The PDK used here is ASAP7 with modified .lib files: the timing, capacitance and power values were changed, while the .lef, .gds and wire RC files are unchanged. All results below are for the modified .lib, and differ from what the original PDK gives.

File: src/rtl/pipe_stage_tracker_pkg.sv
// Shared types for the s2/s3 stage tracker: stage records,
// the bubble constant and the operand forwarding encodings.
package pipe_stage_tracker_pkg;

  typedef struct packed {
    logic       valid;
    logic       reg_we;
    logic       mem_rr;
    logic       mem_we;
    logic [4:0] rd;
  } stage_t;

  localparam stage_t BUBBLE = '{
    valid:  1'b0,
    reg_we: 1'b0,
    mem_rr: 1'b0,
    mem_we: 1'b0,
    rd:     5'd0
  };

  localparam logic [1:0] FWD_RF  = 2'b00;
  localparam logic [1:0] FWD_S2  = 2'b01;
  localparam logic [1:0] FWD_S3  = 2'b10;
  localparam logic [1:0] FWD_HAZ = 2'b11;

  // Flags gated by valid; a write to x0 is reported as no write.
  function automatic stage_t stage_view(input stage_t s);
    stage_t v;
    v        = s;
    v.reg_we = s.valid & s.reg_we & (s.rd != 5'd0);
    v.mem_rr = s.valid & s.mem_rr;
    v.mem_we = s.valid & s.mem_we;
    return v;
  endfunction

  function automatic stage_t decode_entry(
    input logic       reg_we,
    input logic       mem_rr,
    input logic       mem_we,
    input logic [4:0] rd
  );
    stage_t e;
    e.valid  = 1'b1;
    e.reg_we = reg_we;
    e.mem_rr = mem_rr;
    e.mem_we = mem_we;
    e.rd     = rd;
    return e;
  endfunction

endpackage

File: src/rtl/pipe_stage_tracker_fwd_select.sv
// Forwarding source select for one decode source operand.
// Expects stage records already normalised by stage_view.
module fwd_select
  import pipe_stage_tracker_pkg::*;
(
  input  logic [4:0] i_rs,
  input  stage_t     i_s2,
  input  stage_t     i_s3,
  output logic [1:0] o_sel
);

  logic w_rs_nz;
  logic w_s2_hit;
  logic w_s3_hit;
  logic w_unused;

  assign w_rs_nz  = (i_rs != 5'd0);
  assign w_s2_hit = w_rs_nz & i_s2.valid
                  & i_s2.reg_we & (i_s2.rd == i_rs);
  assign w_s3_hit = w_rs_nz & i_s3.valid
                  & i_s3.reg_we & (i_s3.rd == i_rs);
  assign w_unused = ^{i_s2.mem_we, i_s3.mem_rr,
                      i_s3.mem_we};

  // Youngest producer wins; a load in s2 cannot be forwarded yet.
  always_comb begin
    o_sel = FWD_RF;
    if (w_s2_hit) begin
      o_sel = i_s2.mem_rr ? FWD_HAZ : FWD_S2;
    end else if (w_s3_hit) begin
      o_sel = FWD_S3;
    end
  end

endmodule

File: src/rtl/pipe_stage_tracker.sv
// Tracks the execute (s2) and memory/writeback (s3) stages and
// produces hazard status, forwarding selects, writeback and instret.
module pipe_stage_tracker
  import pipe_stage_tracker_pkg::*;
#(
  parameter int CNT_W = 32
) (
  input  logic             clk,
  input  logic             rst,
  input  logic             stall,
  input  logic             flush,
  input  logic             d_valid,
  input  logic             read_bubble,
  input  logic             d_reg_we,
  input  logic             d_mem_we,
  input  logic             d_mem_rr,
  input  logic [4:0]       d_rd,
  input  logic [4:0]       d_rs1,
  input  logic [4:0]       d_rs2,
  output logic             s2_valid,
  output logic             s2_reg_we,
  output logic             s2_mem_rr,
  output logic             s2_mem_we,
  output logic [4:0]       s2_rd,
  output logic             s3_valid,
  output logic             s3_reg_we,
  output logic             s3_mem_rr,
  output logic [4:0]       s3_rd,
  output logic [1:0]       fwd_a_sel,
  output logic [1:0]       fwd_b_sel,
  output logic             wb_we,
  output logic [4:0]       wb_rd,
  output logic [CNT_W-1:0] instret
);

  stage_t           r_s2;
  stage_t           r_s3;
  logic [CNT_W-1:0] r_instret;

  stage_t w_s2_next;
  stage_t w_s2_view;
  stage_t w_s3_view;
  logic   w_squash;
  logic   w_retire;

  assign w_squash = flush | read_bubble | ~d_valid;
  assign w_retire = r_s3.valid & ~stall;

  always_comb begin
    w_s2_next = BUBBLE;
    if (!w_squash) begin
      w_s2_next = decode_entry(d_reg_we, d_mem_rr,
                               d_mem_we, d_rd);
    end
  end

  always_ff @(posedge clk or posedge rst) begin
    if (rst) begin
      r_s2 <= BUBBLE;
      r_s3 <= BUBBLE;
    end else if (!stall) begin
      r_s2 <= w_s2_next;
      r_s3 <= r_s2;
    end
  end

  // Free-running count; wraps without saturation.
  always_ff @(posedge clk or posedge rst) begin
    if (rst) begin
      r_instret <= '0;
    end else if (w_retire) begin
      r_instret <= r_instret + 1'b1;
    end
  end

  assign w_s2_view = stage_view(r_s2);
  assign w_s3_view = stage_view(r_s3);

  assign s2_valid  = w_s2_view.valid;
  assign s2_reg_we = w_s2_view.reg_we;
  assign s2_mem_rr = w_s2_view.mem_rr;
  assign s2_mem_we = w_s2_view.mem_we;
  assign s2_rd     = w_s2_view.rd;

  assign s3_valid  = w_s3_view.valid;
  assign s3_reg_we = w_s3_view.reg_we;
  assign s3_mem_rr = w_s3_view.mem_rr;
  assign s3_rd     = w_s3_view.rd;

  // Held off during stall so each retirement writes exactly once.
  assign wb_we   = w_s3_view.reg_we & ~stall;
  assign wb_rd   = r_s3.rd;
  assign instret = r_instret;

  fwd_select u_fwd_a (
    .i_rs  (d_rs1),
    .i_s2  (w_s2_view),
    .i_s3  (w_s3_view),
    .o_sel (fwd_a_sel)
  );

  fwd_select u_fwd_b (
    .i_rs  (d_rs2),
    .i_s2  (w_s2_view),
    .i_s3  (w_s3_view),
    .o_sel (fwd_b_sel)
  );

endmodule

File: config.mk
export PLATFORM = asap7
export DESIGN_NAME = pipe_stage_tracker
export DESIGN_NICKNAME = d
export VERILOG_FILES = /design/src/rtl/pipe_stage_tracker_pkg.sv /design/src/rtl/pipe_stage_tracker_fwd_select.sv /design/src/rtl/pipe_stage_tracker.sv
export SDC_FILE = /design/constraint.sdc
export NUM_CORES = 1
export LEC_CHECK = 0
export BUFFER_PORTS_ARGS = -buffer_cell BUFx3_ASAP7_75t_R
export CAP_MARGIN = 10
export CORE_ASPECT_RATIO = 0.5
export CORE_MARGIN = 0.75
export CORE_UTILIZATION = 54
export CORNER = WC
export CTS_CLUSTER_DIAMETER = 25
export DETAILED_ROUTE_END_ITERATION = 10
export HOLD_SLACK_MARGIN = 10.0
export PLACE_DENSITY = 0.93
export REMOVE_ABC_BUFFERS = 1
export SLEW_MARGIN = 20
export SYNTH_ARGS = -nofsm -noshare
export SYNTH_HDL_FRONTEND = slang
export SYNTH_SLANG_ARGS = --single-unit
export WC_NLDM_LIB_FILES = /design/modified/asap7sc7p5t_AO_RVT_SS_nldm_211120.lib /design/modified/asap7sc7p5t_INVBUF_RVT_SS_nldm_220122.lib /design/modified/asap7sc7p5t_OA_RVT_SS_nldm_211120.lib /design/modified/asap7sc7p5t_SIMPLE_RVT_SS_nldm_211120.lib /design/modified/asap7sc7p5t_SEQ_RVT_SS_nldm_220123.lib
File: constraint.sdc
# times in ps, capacitances in fF
create_clock -name clk -period 800 [get_ports clk]
set_input_delay 80 -clock clk [delete_from_list [all_inputs] [get_ports clk]]
set_output_delay 80 -clock clk [all_outputs]
set_load 5 [all_outputs]
File: asap7_excerpts/config.mk
# Some lines of asap7/config.mk
# A value set with ?= is a default, which the design's own settings replace.
export DONT_USE_CELLS          = *x1p*_ASAP7* *xp*_ASAP7*
export DONT_USE_CELLS          += SDF* ICG*
export IO_PLACER_H             ?= M4
export IO_PLACER_V             ?= M5
export PLACE_DENSITY ?= 0.60
export MIN_ROUTING_LAYER       ?= M2
export MIN_CLK_ROUTING_LAYER   ?= M4
export MAX_ROUTING_LAYER       ?= M7
File: asap7_excerpts/tech.lef
# Some lines of asap7/lef/asap7_tech_1x_201209.lef
LAYER M1
  TYPE ROUTING ;
  DIRECTION VERTICAL ;
  PITCH 0.036 ;
  WIDTH 0.018 ;
END M1
LAYER M2
  TYPE ROUTING ;
  DIRECTION HORIZONTAL ;
  WIDTH 0.018 ;
  PITCH 0.045 0.036 ;
END M2
LAYER M3
  TYPE ROUTING ;
  DIRECTION VERTICAL ;
  PITCH 0.036 ;
  WIDTH 0.018 ;
END M3
LAYER M4
  TYPE ROUTING ;
  DIRECTION HORIZONTAL ;
  PITCH 0.048 ;
  WIDTH 0.024 ;
END M4
LAYER M5
  TYPE ROUTING ;
  DIRECTION VERTICAL ;
  PITCH 0.048 ;
  WIDTH 0.024 ;
END M5
LAYER M6
  TYPE ROUTING ;
  DIRECTION HORIZONTAL ;
  PITCH 0.064 ;
  WIDTH 0.032 ;
END M6
LAYER M7
  TYPE ROUTING ;
  DIRECTION VERTICAL ;
  PITCH 0.064 ;
  WIDTH 0.032 ;
  TYPE ROUTING ;
  DIRECTION VERTICAL ;
END M7
# Some lines of asap7/lef/asap7sc7p5t_28_R_1x_220121a.lef
SITE asap7sc7p5t
  CLASS CORE ;
  SIZE 0.054 BY 0.270 ;
END asap7sc7p5t
File: asap7_excerpts/setRC.tcl
# Some lines of asap7/setRC.tcl
# kohm/um and fF/um, for estimates until the routed wires are extracted.
set_layer_rc -layer M2 -resistance 4.62311E-02 -capacitance 1.84542E-01
set_layer_rc -layer M3 -resistance 3.63251E-02 -capacitance 1.53955E-01
set_layer_rc -layer M4 -resistance 2.03083E-02 -capacitance 1.89434E-01
set_layer_rc -layer M5 -resistance 1.93005E-02 -capacitance 1.71593E-01
set_layer_rc -layer M6 -resistance 1.18619E-02 -capacitance 1.76146E-01
set_layer_rc -layer M7 -resistance 1.25311E-02 -capacitance 1.47030E-01
set_wire_rc -signal -resistance 3.23151E-02 -capacitance 1.73323E-01
set_wire_rc -clock -resistance 5.13971E-02 -capacitance 1.44549E-01
File: asap7_excerpts/modified/cells.lib
/* modified .lib (not the original values) */
/* An excerpt, not the whole library; the values are the modified ones that the flow read. It holds,
   for a selection of cell families, the type with the most instances after synthesis of the first
   run. It also covers part of the worst setup path after synthesis of the first run. Delay tables
   are given for some arcs of that path, cut to the rows and columns near its slews and loads. Where
   several tables fit an arc's edges, the slowest sets its delay; tables that set no delay on this
   path are left out. Further tables are examples, with their first few index points only. All files
   have the units and conditions of the first. Everything else is left out. */
/* /design/modified/asap7sc7p5t_AO_RVT_SS_nldm_211120.lib (modified) */
library (asap7sc7p5t_AO_RVT_SS_nldm_211120) {
  delay_model : table_lookup;
  capacitive_load_unit (1,ff);
  leakage_power_unit : "1pW";
  time_unit : "1ps";
  voltage_unit : "1V";
  input_threshold_pct_fall : 50;
  input_threshold_pct_rise : 50;
  nom_voltage : 0.63;
  output_threshold_pct_fall : 50;
  output_threshold_pct_rise : 50;
  slew_lower_threshold_pct_fall : 10;
  slew_lower_threshold_pct_rise : 10;
  slew_upper_threshold_pct_fall : 90;
  slew_upper_threshold_pct_rise : 90;
  lu_table_template (delay_template_7x7_x1) {
    variable_1 : input_net_transition;
    variable_2 : total_output_net_capacitance;
  }
  cell (AO22x1_ASAP7_75t_R) {
    area : 0.13122;
    leakage_power () {
      value : 906.072;
    }
    pin (Y) {
      direction : output;
      function : "(A1 * A2) + (B1 * B2)";
      timing () {
        related_pin : "A1";
        timing_sense : positive_unate;
        timing_type : combinational;
        cell_rise (delay_template_7x7_x1) {
          index_1 ("5, 10");
          index_2 ("0.72, 1.44, 2.88");
          values ( \
            "28.2129, 33.4677, 42.7294", \
            "29.4684, 34.7227, 43.9819" \
          );
        }
      }
    }
    pin (A1) {
      direction : input;
      capacitance : 0.347415;
    }
    pin (A2) {
      direction : input;
      capacitance : 0.380679;
    }
    pin (B1) {
      direction : input;
      capacitance : 0.36981;
    }
    pin (B2) {
      direction : input;
      capacitance : 0.395381;
    }
  }
}
/* /design/modified/asap7sc7p5t_INVBUF_RVT_SS_nldm_220122.lib (modified) */
library (asap7sc7p5t_INVBUF_RVT_SS_nldm_211120) {
  lu_table_template (delay_template_7x7_x1) {
    variable_1 : input_net_transition;
    variable_2 : total_output_net_capacitance;
  }
  power_lut_template (power_template_7x7_x1) {
    variable_1 : input_transition_time;
    variable_2 : total_output_net_capacitance;
  }
  cell (BUFx2_ASAP7_75t_R) {
    area : 0.0729;
    leakage_power () {
      value : 1395.57;
    }
    pin (Y) {
      direction : output;
      function : "A";
    }
    pin (A) {
      direction : input;
      capacitance : 0.582475;
    }
  }
  cell (BUFx6f_ASAP7_75t_R) {
    area : 0.1458;
    pin (Y) {
      direction : output;
      function : "A";
      timing () {
        related_pin : "A";
        timing_sense : positive_unate;
        timing_type : combinational;
        cell_fall (delay_template_7x7_x1) {
          index_1 ("40, 80");
          index_2 ("5.76, 11.52, 23.04");
          values ( \
            "35.9685, 41.1352, 50.298", \
            "45.5256, 51.0006, 60.3746" \
          );
        }
      }
    }
    pin (A) {
      direction : input;
      capacitance : 1.28713;
    }
  }
  cell (INVx1_ASAP7_75t_R) {
    area : 0.04374;
    leakage_power () {
      value : 629.371;
    }
    pin (Y) {
      direction : output;
      function : "!A";
      timing () {
        related_pin : "A";
        timing_sense : negative_unate;
        timing_type : combinational;
        cell_rise (delay_template_7x7_x1) {
          index_1 ("5, 10, 20");
          index_2 ("0.72, 1.44, 2.88");
          values ( \
            "12.2213, 17.9867, 29.3708", \
            "14.3978, 20.2029, 31.6001", \
            "18.7083, 24.6354, 36.0582" \
          );
        }
      }
      internal_power () {
        related_pin : "A";
        rise_power (power_template_7x7_x1) {
          index_1 ("5, 10, 20");
          index_2 ("0.72, 1.44, 2.88");
          values ( \
            "0.116972, 0.118777, 0.120061", \
            "0.113628, 0.116202, 0.117715", \
            "0.109796, 0.111576, 0.113472" \
          );
        }
      }
    }
    pin (A) {
      direction : input;
      capacitance : 0.451437;
    }
  }
}
/* /design/modified/asap7sc7p5t_OA_RVT_SS_nldm_211120.lib (modified) */
library (asap7sc7p5t_OA_RVT_SS_nldm_211120) {
  lu_table_template (delay_template_7x7_x1) {
    variable_1 : input_net_transition;
    variable_2 : total_output_net_capacitance;
  }
  cell (OA21x2_ASAP7_75t_R) {
    area : 0.10206;
    leakage_power () {
      value : 1572.28;
    }
    pin (Y) {
      direction : output;
      function : "(A1 * B) + (A2 * B)";
      timing () {
        related_pin : "A1";
        timing_sense : positive_unate;
        timing_type : combinational;
        cell_rise (delay_template_7x7_x1) {
          index_1 ("5, 10");
          index_2 ("1.44, 2.88, 5.76");
          values ( \
            "28.6874, 34.1995, 43.8203", \
            "30.142, 35.6617, 45.2855" \
          );
        }
      }
    }
    pin (A1) {
      direction : input;
      capacitance : 0.528395;
    }
    pin (A2) {
      direction : input;
      capacitance : 0.559212;
    }
    pin (B) {
      direction : input;
      capacitance : 0.547556;
    }
  }
}
/* /design/modified/asap7sc7p5t_SIMPLE_RVT_SS_nldm_211120.lib (modified) */
library (asap7sc7p5t_SIMPLE_RVT_SS_nldm_211120) {
  lu_table_template (delay_template_7x7_x1) {
    variable_1 : input_net_transition;
    variable_2 : total_output_net_capacitance;
  }
  power_lut_template (power_template_7x7_x1) {
    variable_1 : input_transition_time;
    variable_2 : total_output_net_capacitance;
  }
  cell (AND2x2_ASAP7_75t_R) {
    area : 0.08748;
    leakage_power () {
      value : 2100.37;
    }
    pin (Y) {
      direction : output;
      function : "(A * B)";
      timing () {
        related_pin : "A";
        timing_sense : positive_unate;
        timing_type : combinational;
        cell_rise (delay_template_7x7_x1) {
          index_1 ("5, 10, 20");
          index_2 ("1.44, 2.88, 5.76");
          values ( \
            "39.0976, 46.9371, 60.7448", \
            "41.0678, 48.9035, 62.7209", \
            "44.6873, 52.4985, 66.3116" \
          );
        }
      }
    }
    pin (A) {
      direction : input;
      capacitance : 0.375897;
    }
    pin (B) {
      direction : input;
      capacitance : 0.411926;
    }
  }
  cell (NAND2x1_ASAP7_75t_R) {
    area : 0.08748;
    leakage_power () {
      value : 611.94;
    }
    pin (Y) {
      direction : output;
      function : "(!A) + (!B)";
      timing () {
        related_pin : "A";
        timing_sense : negative_unate;
        timing_type : combinational;
        cell_rise (delay_template_7x7_x1) {
          index_1 ("5, 10");
          index_2 ("0.72, 1.44");
          values ( \
            "13.8885, 18.2924", \
            "15.414, 19.8557" \
          );
        }
      }
    }
    pin (A) {
      direction : input;
      capacitance : 0.897152;
    }
    pin (B) {
      direction : input;
      capacitance : 0.896711;
    }
  }
  cell (NOR2x1_ASAP7_75t_R) {
    area : 0.08748;
    leakage_power () {
      value : 825.043;
    }
    pin (Y) {
      direction : output;
      function : "(!A * !B)";
      timing () {
        related_pin : "A";
        timing_sense : negative_unate;
        timing_type : combinational;
        cell_rise (delay_template_7x7_x1) {
          index_1 ("10, 20");
          index_2 ("1.44, 2.88");
          values ( \
            "33.0261, 48.0816", \
            "37.6885, 52.8356" \
          );
        }
      }
    }
    pin (A) {
      direction : input;
      capacitance : 1.03423;
    }
    pin (B) {
      direction : input;
      capacitance : 1.05122;
    }
  }
  cell (OR3x1_ASAP7_75t_R) {
    area : 0.08748;
    leakage_power () {
      value : 612.887;
    }
    pin (Y) {
      direction : output;
      function : "(A) + (B) + (C)";
    }
    pin (A) {
      direction : input;
      capacitance : 0.560163;
    }
    pin (B) {
      direction : input;
      capacitance : 0.521121;
    }
    pin (C) {
      direction : input;
      capacitance : 0.521652;
    }
  }
  cell (OR3x2_ASAP7_75t_R) {
    area : 0.10206;
    pin (Y) {
      direction : output;
      function : "(A) + (B) + (C)";
      timing () {
        related_pin : "A";
        timing_sense : positive_unate;
        timing_type : combinational;
        cell_fall (delay_template_7x7_x1) {
          index_1 ("20, 40, 80");
          index_2 ("2.88, 5.76");
          values ( \
            "87.7304, 102.439", \
            "95.2128, 109.909", \
            "111.561, 126.213" \
          );
        }
      }
    }
    pin (A) {
      direction : input;
      capacitance : 0.560735;
    }
    pin (B) {
      direction : input;
      capacitance : 0.518935;
    }
    pin (C) {
      direction : input;
      capacitance : 0.549062;
    }
  }
  cell (OR4x1_ASAP7_75t_R) {
    area : 0.10206;
    pin (Y) {
      direction : output;
      function : "(A) + (B) + (C) + (D)";
      timing () {
        related_pin : "D";
        timing_sense : positive_unate;
        timing_type : combinational;
        cell_fall (delay_template_7x7_x1) {
          index_1 ("40, 80");
          index_2 ("1.44, 2.88, 5.76");
          values ( \
            "100.365, 114.991, 139.235", \
            "108.431, 123.111, 147.494" \
          );
        }
      }
    }
    pin (A) {
      direction : input;
      capacitance : 0.565068;
    }
    pin (B) {
      direction : input;
      capacitance : 0.520078;
    }
    pin (C) {
      direction : input;
      capacitance : 0.51597;
    }
    pin (D) {
      direction : input;
      capacitance : 0.535445;
    }
  }
  cell (TIEHIx1_ASAP7_75t_R) {
    area : 0.04374;
    leakage_power () {
      value : 0.812534;
    }
    pin (H) {
      direction : output;
      function : "1";
    }
  }
  cell (XNOR2x2_ASAP7_75t_R) {
    area : 0.16038;
    pin (Y) {
      direction : output;
      function : "(A * B) + (!A * !B)";
      timing () {
        related_pin : "B";
        timing_sense : negative_unate;
        timing_type : combinational;
        when : "!A";
        cell_fall (delay_template_7x7_x1) {
          index_1 ("40, 80");
          index_2 ("1.44, 2.88, 5.76");
          values ( \
            "92.6618, 101.129, 114.772", \
            "104.33, 112.748, 126.389" \
          );
        }
      }
    }
    pin (A) {
      direction : input;
      capacitance : 0.712731;
    }
    pin (B) {
      direction : input;
      capacitance : 0.678445;
    }
  }
  cell (XOR2x2_ASAP7_75t_R) {
    area : 0.16038;
    leakage_power () {
      value : 1810.34;
    }
    pin (Y) {
      direction : output;
      function : "(A * !B) + (!A * B)";
      internal_power () {
        related_pin : "B";
        when : "!A";
        rise_power (power_template_7x7_x1) {
          index_1 ("5, 10");
          index_2 ("1.44, 2.88");
          values ( \
            "0.120533, 0.12422", \
            "0.119794, 0.123332" \
          );
        }
      }
    }
    pin (A) {
      direction : input;
      capacitance : 0.669331;
    }
    pin (B) {
      direction : input;
      capacitance : 0.711913;
    }
  }
}
/* /design/modified/asap7sc7p5t_SEQ_RVT_SS_nldm_220123.lib (modified) */
library (asap7sc7p5t_SEQ_RVT_SS_nldm_220123) {
  lu_table_template (delay_template_7x7) {
    variable_1 : input_net_transition;
    variable_2 : total_output_net_capacitance;
  }
  power_lut_template (passive_power_template_7x1) {
    variable_1 : input_transition_time;
  }
  cell (DFFASRHQNx1_ASAP7_75t_R) {
    area : 0.37908;
    leakage_power () {
      value : 3523.86;
    }
    pin (QN) {
      direction : output;
      function : "IQN";
      timing () {
        related_pin : "CLK";
        timing_sense : non_unate;
        timing_type : rising_edge;
        cell_fall (delay_template_7x7) {
          index_1 ("5, 10");
          index_2 ("2.88, 5.76");
          values ( \
            "108.05, 129.422", \
            "109.98, 131.337" \
          );
        }
      }
    }
    pin (CLK) {
      direction : input;
      capacitance : 0.464361;
      internal_power () {
        when : "(!D * !RESETN * !SETN * !QN)";
        rise_power (passive_power_template_7x1) {
          index_1 ("5, 10");
          values ( \
            "0.180428, 0.179092" \
          );
        }
      }
    }
    pin (D) {
      direction : input;
      capacitance : 0.564758;
    }
    pin (RESETN) {
      direction : input;
      capacitance : 0.753307;
    }
    pin (SETN) {
      direction : input;
      capacitance : 1.09826;
    }
    ff (IQN,IQNN) {
      clear : "!SETN";
      clocked_on : "CLK";
      next_state : "!D";
      preset : "!RESETN";
    }
  }
}
(results with the modified .lib)
; Word level (Yosys, flattened, before mapping)
; Index checks and enable logic that the tools add are counted.
[word_totals]
regBits = 49
inputBits = 24
output_inout_bits = 59
word_cells = 50
[classes]
add_sub_neg = 1
n_eq_ne = 4
mux = 6
bitwise = 25
reduce_logical = 4
[op_table]
columns = cell, count
row1 = $add A32 B1 Y32 const B, 1
row2 = $and A1 B1 Y1, 21
row3 = $eq A5 B5 Y1, 4
row4 = $reduce_bool A5 Y1, 4
row5 = $mux W2, 5
row6 = $mux W9, 1
row7 = $not A1 Y1, 2
row8 = $or A1 B1 Y1, 2

; Longest topological paths before layout
; Gate-level depths: netlist of the first run.
[logic_depth]
word_depth = 6
depth_mapped = 8
ltp_nobuf = 5

; By module
; A second synthesis of the first run with hierarchy kept.
[hier_totals]
cells_unflattened = 283
hier_area_um2 = 40.562
[by_module_without_submodules]
columns = module, n_inst, cells_per_inst, area_each_um2, seq_area_each_um2
row1 = pipe_stage_tracker, 1, 235, 35.138, 18.954
row2 = fwd_select, 2, 24, 2.712, 0.000

; Worst setup path before layout of the first run
; OpenSTA, ideal clock, no wires.
[synth_timing]
path_type = flip-flop to flip-flop
start = register r_s3 (netlist bit s3_valid)
end = register r_instret[28] (netlist: instret[28])
setup_time_ps = 14.8
arrival_ps = 657.8
t_required_ps = 785.2
slack_ps = 127.4
stages_incl_launch_ff = 8
path_buffers = 2
period_less_slack_ps = 672.6
cell_sequence = DFFASRHQNx1 -> OR4x1 -> OR5x1 -> BUFx3 -> OR3x2 -> BUFx6f -> NOR2x1 -> XNOR2x2
[synth_between]
elab_chain_len = 1
[synth_lines]
columns = item, line
row1 = from (decl), pipe_stage_tracker.sv:37  ; stage_t r_s3;
row2 = from (signal assigned), pipe_stage_tracker.sv:63  ; r_s3 <= r_s2;
row3 = $and A1 B1 Y1, pipe_stage_tracker.sv:47  ; assign w_retire = r_s3.valid & ~stall;
row4 = to (signal assigned), pipe_stage_tracker.sv:72  ; r_instret <= r_instret + 1'b1;
row5 = to (decl), pipe_stage_tracker.sv:38  ; logic [CNT_W-1:0] r_instret;
; No other way between the ends.
; A chain may end at the register's enable or synchronous reset.

; Worst setup path in the final report of the first run
[layout_timing]
start = register r_s3 (netlist bit s3_valid)
end = register r_instret[29] (netlist: instret[29])
; The elaborated chain is that of the path after synthesis.

; Cells and area after synthesis of the first run, for the excerpt's cell types
[synth_cell_usage]
columns = lib_cell, count, total_area_um2
row1 = INVx1, 54, 2.362
row2 = DFFASRHQNx1, 49, 18.575
row3 = BUFx2, 23, 1.677
row4 = XOR2x2, 20, 3.208
row5 = OR3x1, 17, 1.487
row6 = XNOR2x2, 13, 2.085
row7 = AND2x2, 11, 0.962
row8 = OR4x1, 10, 1.021
row9 = AO22x1, 8, 1.050
row10 = OA21x2, 8, 0.816
row11 = NAND2x1, 8, 0.700
row12 = NOR2x1, 4, 0.350
row13 = BUFx6f, 2, 0.292
row14 = OR3x2, 1, 0.102
row15 = TIEHIx1, 1, 0.044
row16 = types not in the excerpt (10), 42, 5.190
row17 = total, 271, 39.920

; Slew, load and delay along the worst setup path after synthesis of the first run
; OpenSTA, ideal clock, no wires.
[synth_path_start]
path_type = flip-flop to flip-flop
launch_clock_arrival_ps = 0.0
[synth_arcs]
columns = lib_cell, arc, edges, input_slew_ps, fanout, output_load_fF, cell_delay_ps
row1 = DFFASRHQNx1, CLK->QN, rise->fall, 0.0, 5, 3.45, 110.4
row2 = OR4x1, D->Y, fall->fall, 68.1, 4, 2.51, 117.0
row3 = OR5x1, E->Y, fall->fall, 59.6, 1, 0.68, 114.4
row4 = BUFx3, A->Y, fall->fall, 37.7, 7, 4.70, 39.7
row5 = OR3x2, A->Y, fall->fall, 21.5, 8, 4.92, 98.7
row6 = BUFx6f, A->Y, fall->fall, 59.8, 10, 7.40, 42.2
row7 = NOR2x1, A->Y, fall->rise, 19.6, 2, 1.74, 40.7
row8 = XNOR2x2, B->Y, rise->fall, 64.6, 1, 0.56, 94.7
[synth_capture]
arrival_ps = 657.8
t_required_ps = 785.2
slack_ps = 127.4

(results with the modified .lib)
==> impl_metrics.ini, run 1 <==
[global_route]
grt_max_degree = 34
grt_overflow = 0
grt_usage = 0.0838
grt_pass1_vias = 2639
grt_pass1_wl_um = 1140

[timing]
timing.final.crit_share = 0.890
rsz0062_at_grt = false
setup_viol = 0
fmax_mhz = 1400
layout_min_cycle_time_ps = 712
fin_ws_ps = 88.1
setup_tns_ps = 0
worst_pin_slew_ps = 206
slew_headroom = 0.357
whs_ps = 13.5
hold_violations = 0
finalMaxSlewViolations = 0
fin_skew_ps = 4.93

[synthesis]
ys.flop_type = DFFASRHQNx1
synth_top_area_frac = 0.465
ys_seq_area_frac = 0.465
async_reset_ff_frac = 1.00
synthTopCellsByCount = 54 x INVx1, 49 x DFFASRHQNx1, 23 x BUFx2, 20 x XOR2x2, 17 x OR3x1
yosysWarnings = 1
syn_inst = 271
postSynthAreaPerCell_um2 = 0.147
synth.area.top_cells = DFFASRHQNx1 47%, XOR2x2 8.0%, INVx1 5.9%, XNOR2x2 5.2%, XNOR2x1 4.4%
ys_types = 25
synth_top_area_cell = DFFASRHQNx1
synth_most_common_cell = INVx1
ys_ff_latch = 49
syn_area_um2 = 39.9

[cells_and_area]
fin_cells = 429
drive_gt1_frac = 0.384
syn_to_final_growth_pct = 23.7
antenna_cells = 0
nNetsFinal = 409

[worst_setup_path]
rr_endpoint = instret[29]
cp-start-kind = flip-flop
crit_start = s3_valid
reg2regPathDepth = 5
r2r-start = s3_valid
cp_max_fo = 17
arrival_ps = 763
critPathCaptureType = flip-flop
reg2reg_slack_ps = 88
cp-endpoint = instret[29]
required_ps = 851
critPathKind = flip-flop to flip-flop

[placed_design]
dp_hpwl_um = 552
place_ws_ps = 90.0
port_buffers = 82
gp_congestion = 0.550
numPlacedInstances = 422

[drt]
totalWireLength_um = 685
drtIter0Drc = 40
ant_nets = 0
drcViolationCount = 0
firstDrtPassIters = 3
viasPerCell = 6.26
vias = 2685
wl_per_cell_um = 1.60

[clocking]
cts_made_buffers = 5
clk_path_buf_depth = 2
clockRootBuffer = BUFx4
cts_max_level = 2
cts_tree = built
cts.reportedPaths.clkPinSlew_ps = 36
hold_buffers = 0
cts.sinks = 49
cts_setup_buffers = 0
cts_resized = 0
clock_latency_ps = 76

[power]
p_leak_uw = 0.352
power.density_mw_per_mm2 = 2660
ir_drop_mv = 1.58
finalPower_uw = 131

[die]
initial_core_util = 0.553
fp.coreArea_um2 = 72.2
rows = 22
pin_count = 83
dieArea_um2 = 104
die-height_um = 7.58
die_width_um = 13.7

[status]
status = finished, final reports clean

[hold_path]
hp-class = input pin to async pin

[flow_run]
cap_violations = 0
[logic make-up (layout without fill, tap and decap cells)]
| group | after synthesis | after routing | synth area share |
|---|---|---|---|
| AOI/OAI and AO/OA | 30 | 30 | 0.0862 |
| xor gates and xnor gates | 43 | 43 | 0.176 |
| buffers and inverters | 80 | 146 | 0.111 |
| DFF | 49 | 49 | 0.465 |
| other | 1 | 49 | 0.00110 |
| and+or+nand+nor | 68 | 68 | 0.160 |
[worst min path at each step]
stage	start	slack, ps	to	cells past startpoint
2_1_floorplan	d_mem_we	87	r_s2[5]	1
3_3_place_gp	r_s3[7]	99	r_s3[7]	2
3_5_place_dp	r_s3[7]	100	r_s3[7]	2
4_1_cts	rst	14	r_s2[5]	2
5_1_grt	rst	13	r_s2[5]	2
6_report	rst	13	r_s2[5]	2
[area by class of cell]
type                            instances  area (µm²)
Multi-Input combinational cell        141        16.9
Fill cell                             394        22.8
Clock buffer                            6       0.685
Sequential cell                        49        18.6
Clock inverter                          1      0.0437
Tap cell                               44        1.28
Inverter                               54        2.39
Timing Repair Buffer                   85        7.39
Tie cell                               49        2.14
[state kept, by name, summed over array words and instances, names as in the netlist]
name and count:
s2_rd 5, r_s3 2, s2_valid 1, r_s2 3, instret 32, s3_rd 5, s3_valid 1
[stage by stage]
stage / util / area (µm²)
3_5_place_dp: 0.674 / 48.7
6_report: 0.684 / 49.4
3_3_place_gp: 0.674 / 48.7
4_1_cts: 0.684 / 49.4
5_1_grt: 0.684 / 49.4
2_1_floorplan: - / 40.0
[worst max-delay path, cell delays in order (launching register included)]
cell and delay, ps:
DFFASRHQNx1 127, OR4x1 123, OR5x1 128, OR3x2 144, OR3x1 93, XNOR2x2 71
[metal layers]
metal | track usage | routed length, µm
M2 | 0.180 | 239
M3 | 0.175 | 342
M4 | 0.0244 | 67
M5 | 0.0289 | 36
M6 | 0 | 0
M7 | 0 | 0
[where the power goes]
group / total, µW / switching [µW] / internal [µW]
registers: 54.3 / 7.56 / 46.6
logic: 51.2 / 29.7 / 21.2
clock network: 26.1 / 16.9 / 9.11
total: 131 / 54.2 / 76.9
[cell usage in the layout, fill, tap and decap left out, types with 3 or more instances in the layout]
master	count
BUFx3	82
INVx1	54
DFFASRHQNx1	49
TIEHIx1	49
XOR2x2	20
OR3x1	17
XNOR2x2	13
AND2x2	11
AND4x1	10
OR4x1	10
XNOR2x1	10
AO22x1	8
NAND2x1	8
OA21x2	8
OAI21x1	7
OR5x1	5
BUFx4	5
AO21x1	4
NOR2x1	4
BUFx2	3
No activity file was read; power rests on OpenSTA's default activity.
==> run 2: changes to the inputs <==
--- a/config.mk
+++ b/config.mk
@@ -7,14 +7,16 @@
 export LEC_CHECK = 0
 export BUFFER_PORTS_ARGS = -buffer_cell BUFx3_ASAP7_75t_R
 export CAP_MARGIN = 10
+export CELL_PAD_IN_SITES_DETAIL_PLACEMENT = 0
+export CELL_PAD_IN_SITES_GLOBAL_PLACEMENT = 1
 export CORE_ASPECT_RATIO = 0.5
 export CORE_MARGIN = 0.75
-export CORE_UTILIZATION = 54
+export CORE_UTILIZATION = 42
 export CORNER = WC
 export CTS_CLUSTER_DIAMETER = 25
 export DETAILED_ROUTE_END_ITERATION = 10
 export HOLD_SLACK_MARGIN = 10.0
-export PLACE_DENSITY = 0.93
+export PLACE_DENSITY = 0.92
 export REMOVE_ABC_BUFFERS = 1
 export SLEW_MARGIN = 20
 export SYNTH_ARGS = -nofsm -noshare
(results with the modified .lib)
==> run 2 against run 1 <==
  * Count of clock-buffer cells in the layout did not move
  * Sequential share of layout area fell by 0.31 points
  * Global-route usage fell by 1.4 points
  * Clock skew rose by 1.1 ps
  * Largest cell class unchanged
  * Largest power group unchanged
  * Highest routed layer unchanged
==> impl_metrics.ini, run 2 (synthesized netlist as in run 1, its figures left out) <==
[timing]
setup_viol = 0
slew_headroom = 0.332
rsz0062_at_grt = false
fin_skew_ps = 5.99
layout_min_cycle_time_ps = 712
hold_violations = 0
fin_ws_ps = 88.2
setup_tns_ps = 0
timing.final.crit_share = 0.890
fmax_mhz = 1400
worst_pin_slew_ps = 214
finalMaxSlewViolations = 0

[worst_setup_path]
required_ps = 850
reg2regPathDepth = 5
cp_max_fo = 17
arrival_ps = 762
cp-start-kind = flip-flop
critPathKind = flip-flop to flip-flop
critPathCaptureType = flip-flop

[cells_and_area]
largest_reg_flops = 32
antenna_cells = 0
syn_to_final_growth_pct = 24.8
most-common-layout-cells = 82 x BUFx3, 53 x INVx1, 49 x DFFASRHQNx1, 49 x TIEHIx1, 20 x XOR2x2
drive_gt1_frac = 0.390
nNetsFinal = 410
layout_commonest_cell = BUFx3

[power]
p_leak_uw = 0.355
power.density_mw_per_mm2 = 2710
ir_drop_mv = 0.977

[drt]
totalWireLength_um = 709
ant_nets = 0
wl_per_cell_um = 1.62
drtIter0Drc = 55
viasPerCell = 6.15
drcViolationCount = 0
vias = 2689
firstDrtPassIters = 3

[die]
initial_core_util = 0.429
fp.coreArea_um2 = 92.9
dieArea_um2 = 128
die_width_um = 15.3
pin_count = 83
rows = 25
die-height_um = 8.39

[clocking]
cts_tree = built
clockRootBuffer = BUFx4
cts_max_level = 2
cts.reportedPaths.clkPinSlew_ps = 40
cts.sinks = 49
clk_path_buf_depth = 2
cts_setup_buffers = 0
cts_made_buffers = 5
clock_latency_ps = 77

[placed_design]
gp_congestion = 0.565
port_buffers = 82
dp_hpwl_um = 563
place_ws_ps = 94.2

[global_route]
busiest_layer = M2
grt_pass1_vias = 2507
grt_pass1_wl_um = 1140
global_route.usage.m4 = 0.0215
grt_usage = 0.0693
m2_usage = 0.151
use_m3 = 0.135
grt_max_degree = 34
grt_overflow = 0

[flow_run]
cap_violations = 0

[status]
status = finished, final reports clean

[hold_path]
hold_depth = 2
hp-class = input pin to flip-flop
==> run 2: changes by cell type in the layout (fill, tap and decap cells not counted), sizes merged <==
cell / before / now
INV: 55 / 56
BUF: 91 / 92
==> run 2: area by class of cell <==
type / count / area (µm²)
Inverter: 54 / 2.39
Fill cell: 505 / 43.1
Clock buffer: 6 / 0.714
Tap cell: 50 / 1.46
Timing Repair Buffer: 86 / 7.46
Sequential cell: 49 / 18.6
Multi-Input combinational cell: 141 / 16.9
Tie cell: 49 / 2.14
Clock inverter: 2 / 0.175
==> run 2: timing repair <==
action | CTS | global route
resized for setup | 0 | 0
endpoints found under the setup margin | 0 | 0
endpoints found under the hold margin | 0 | 3
hold buffers | 0 | 1
==> run 2: power breakdown <==
group | leakage, µW | internal, µW | total, µW | switching [µW]
clock | 0.0118 | 10.7 | 29.6 | 18.9
combinational | 0.242 | 21.2 | 51.2 | 29.7
sequential | 0.102 | 46.5 | 54.2 | 7.58
==> run 2: worst paths after layout <==
| path | start | slack [ps] | endpoint |
|---|---|---|---|
| max in group asynchronous | rst | 597 | instret[19] |
| hold / removal | d_mem_rr | 18 | r_s2[6] |
| hold reg to reg | instret[27] | 95 | instret[27] |
| min in group asynchronous | rst | 35 | instret[31] |
| setup / recovery | s3_valid | 88 | instret[29] |
| setup reg to reg | s3_valid | 88 | instret[29] |
==> run 2: per-stage QoR <==
stage                      util  std cells  hold WS (ps)  total power [µW]  cell area [µm²]
after floorplan               -        293          87.4              91.1             40.0
after global placement    0.525        428          98.3               106             48.8
after detailed placement  0.525        428          98.1               107             48.8
after CTS                 0.535        436          11.6               136             49.7
after global routing      0.536        437          14.0               141             49.8
final                     0.536        437          18.3               135             49.8
==> run 2: routing by layer <==
metal	up-vias	wire length, µm
M7	-	0
M6	0	0
M5	0	47
M4	56	53
M3	135	342
M2	1485	266
M1	1013	-
==> run 2: worst max-delay path, cell delays in order (launching register included) <==
cell and delay, ps:
DFFASRHQNx1 128, OR4x1 122, OR5x1 125, OR3x2 145, OR3x1 92, XNOR2x2 71
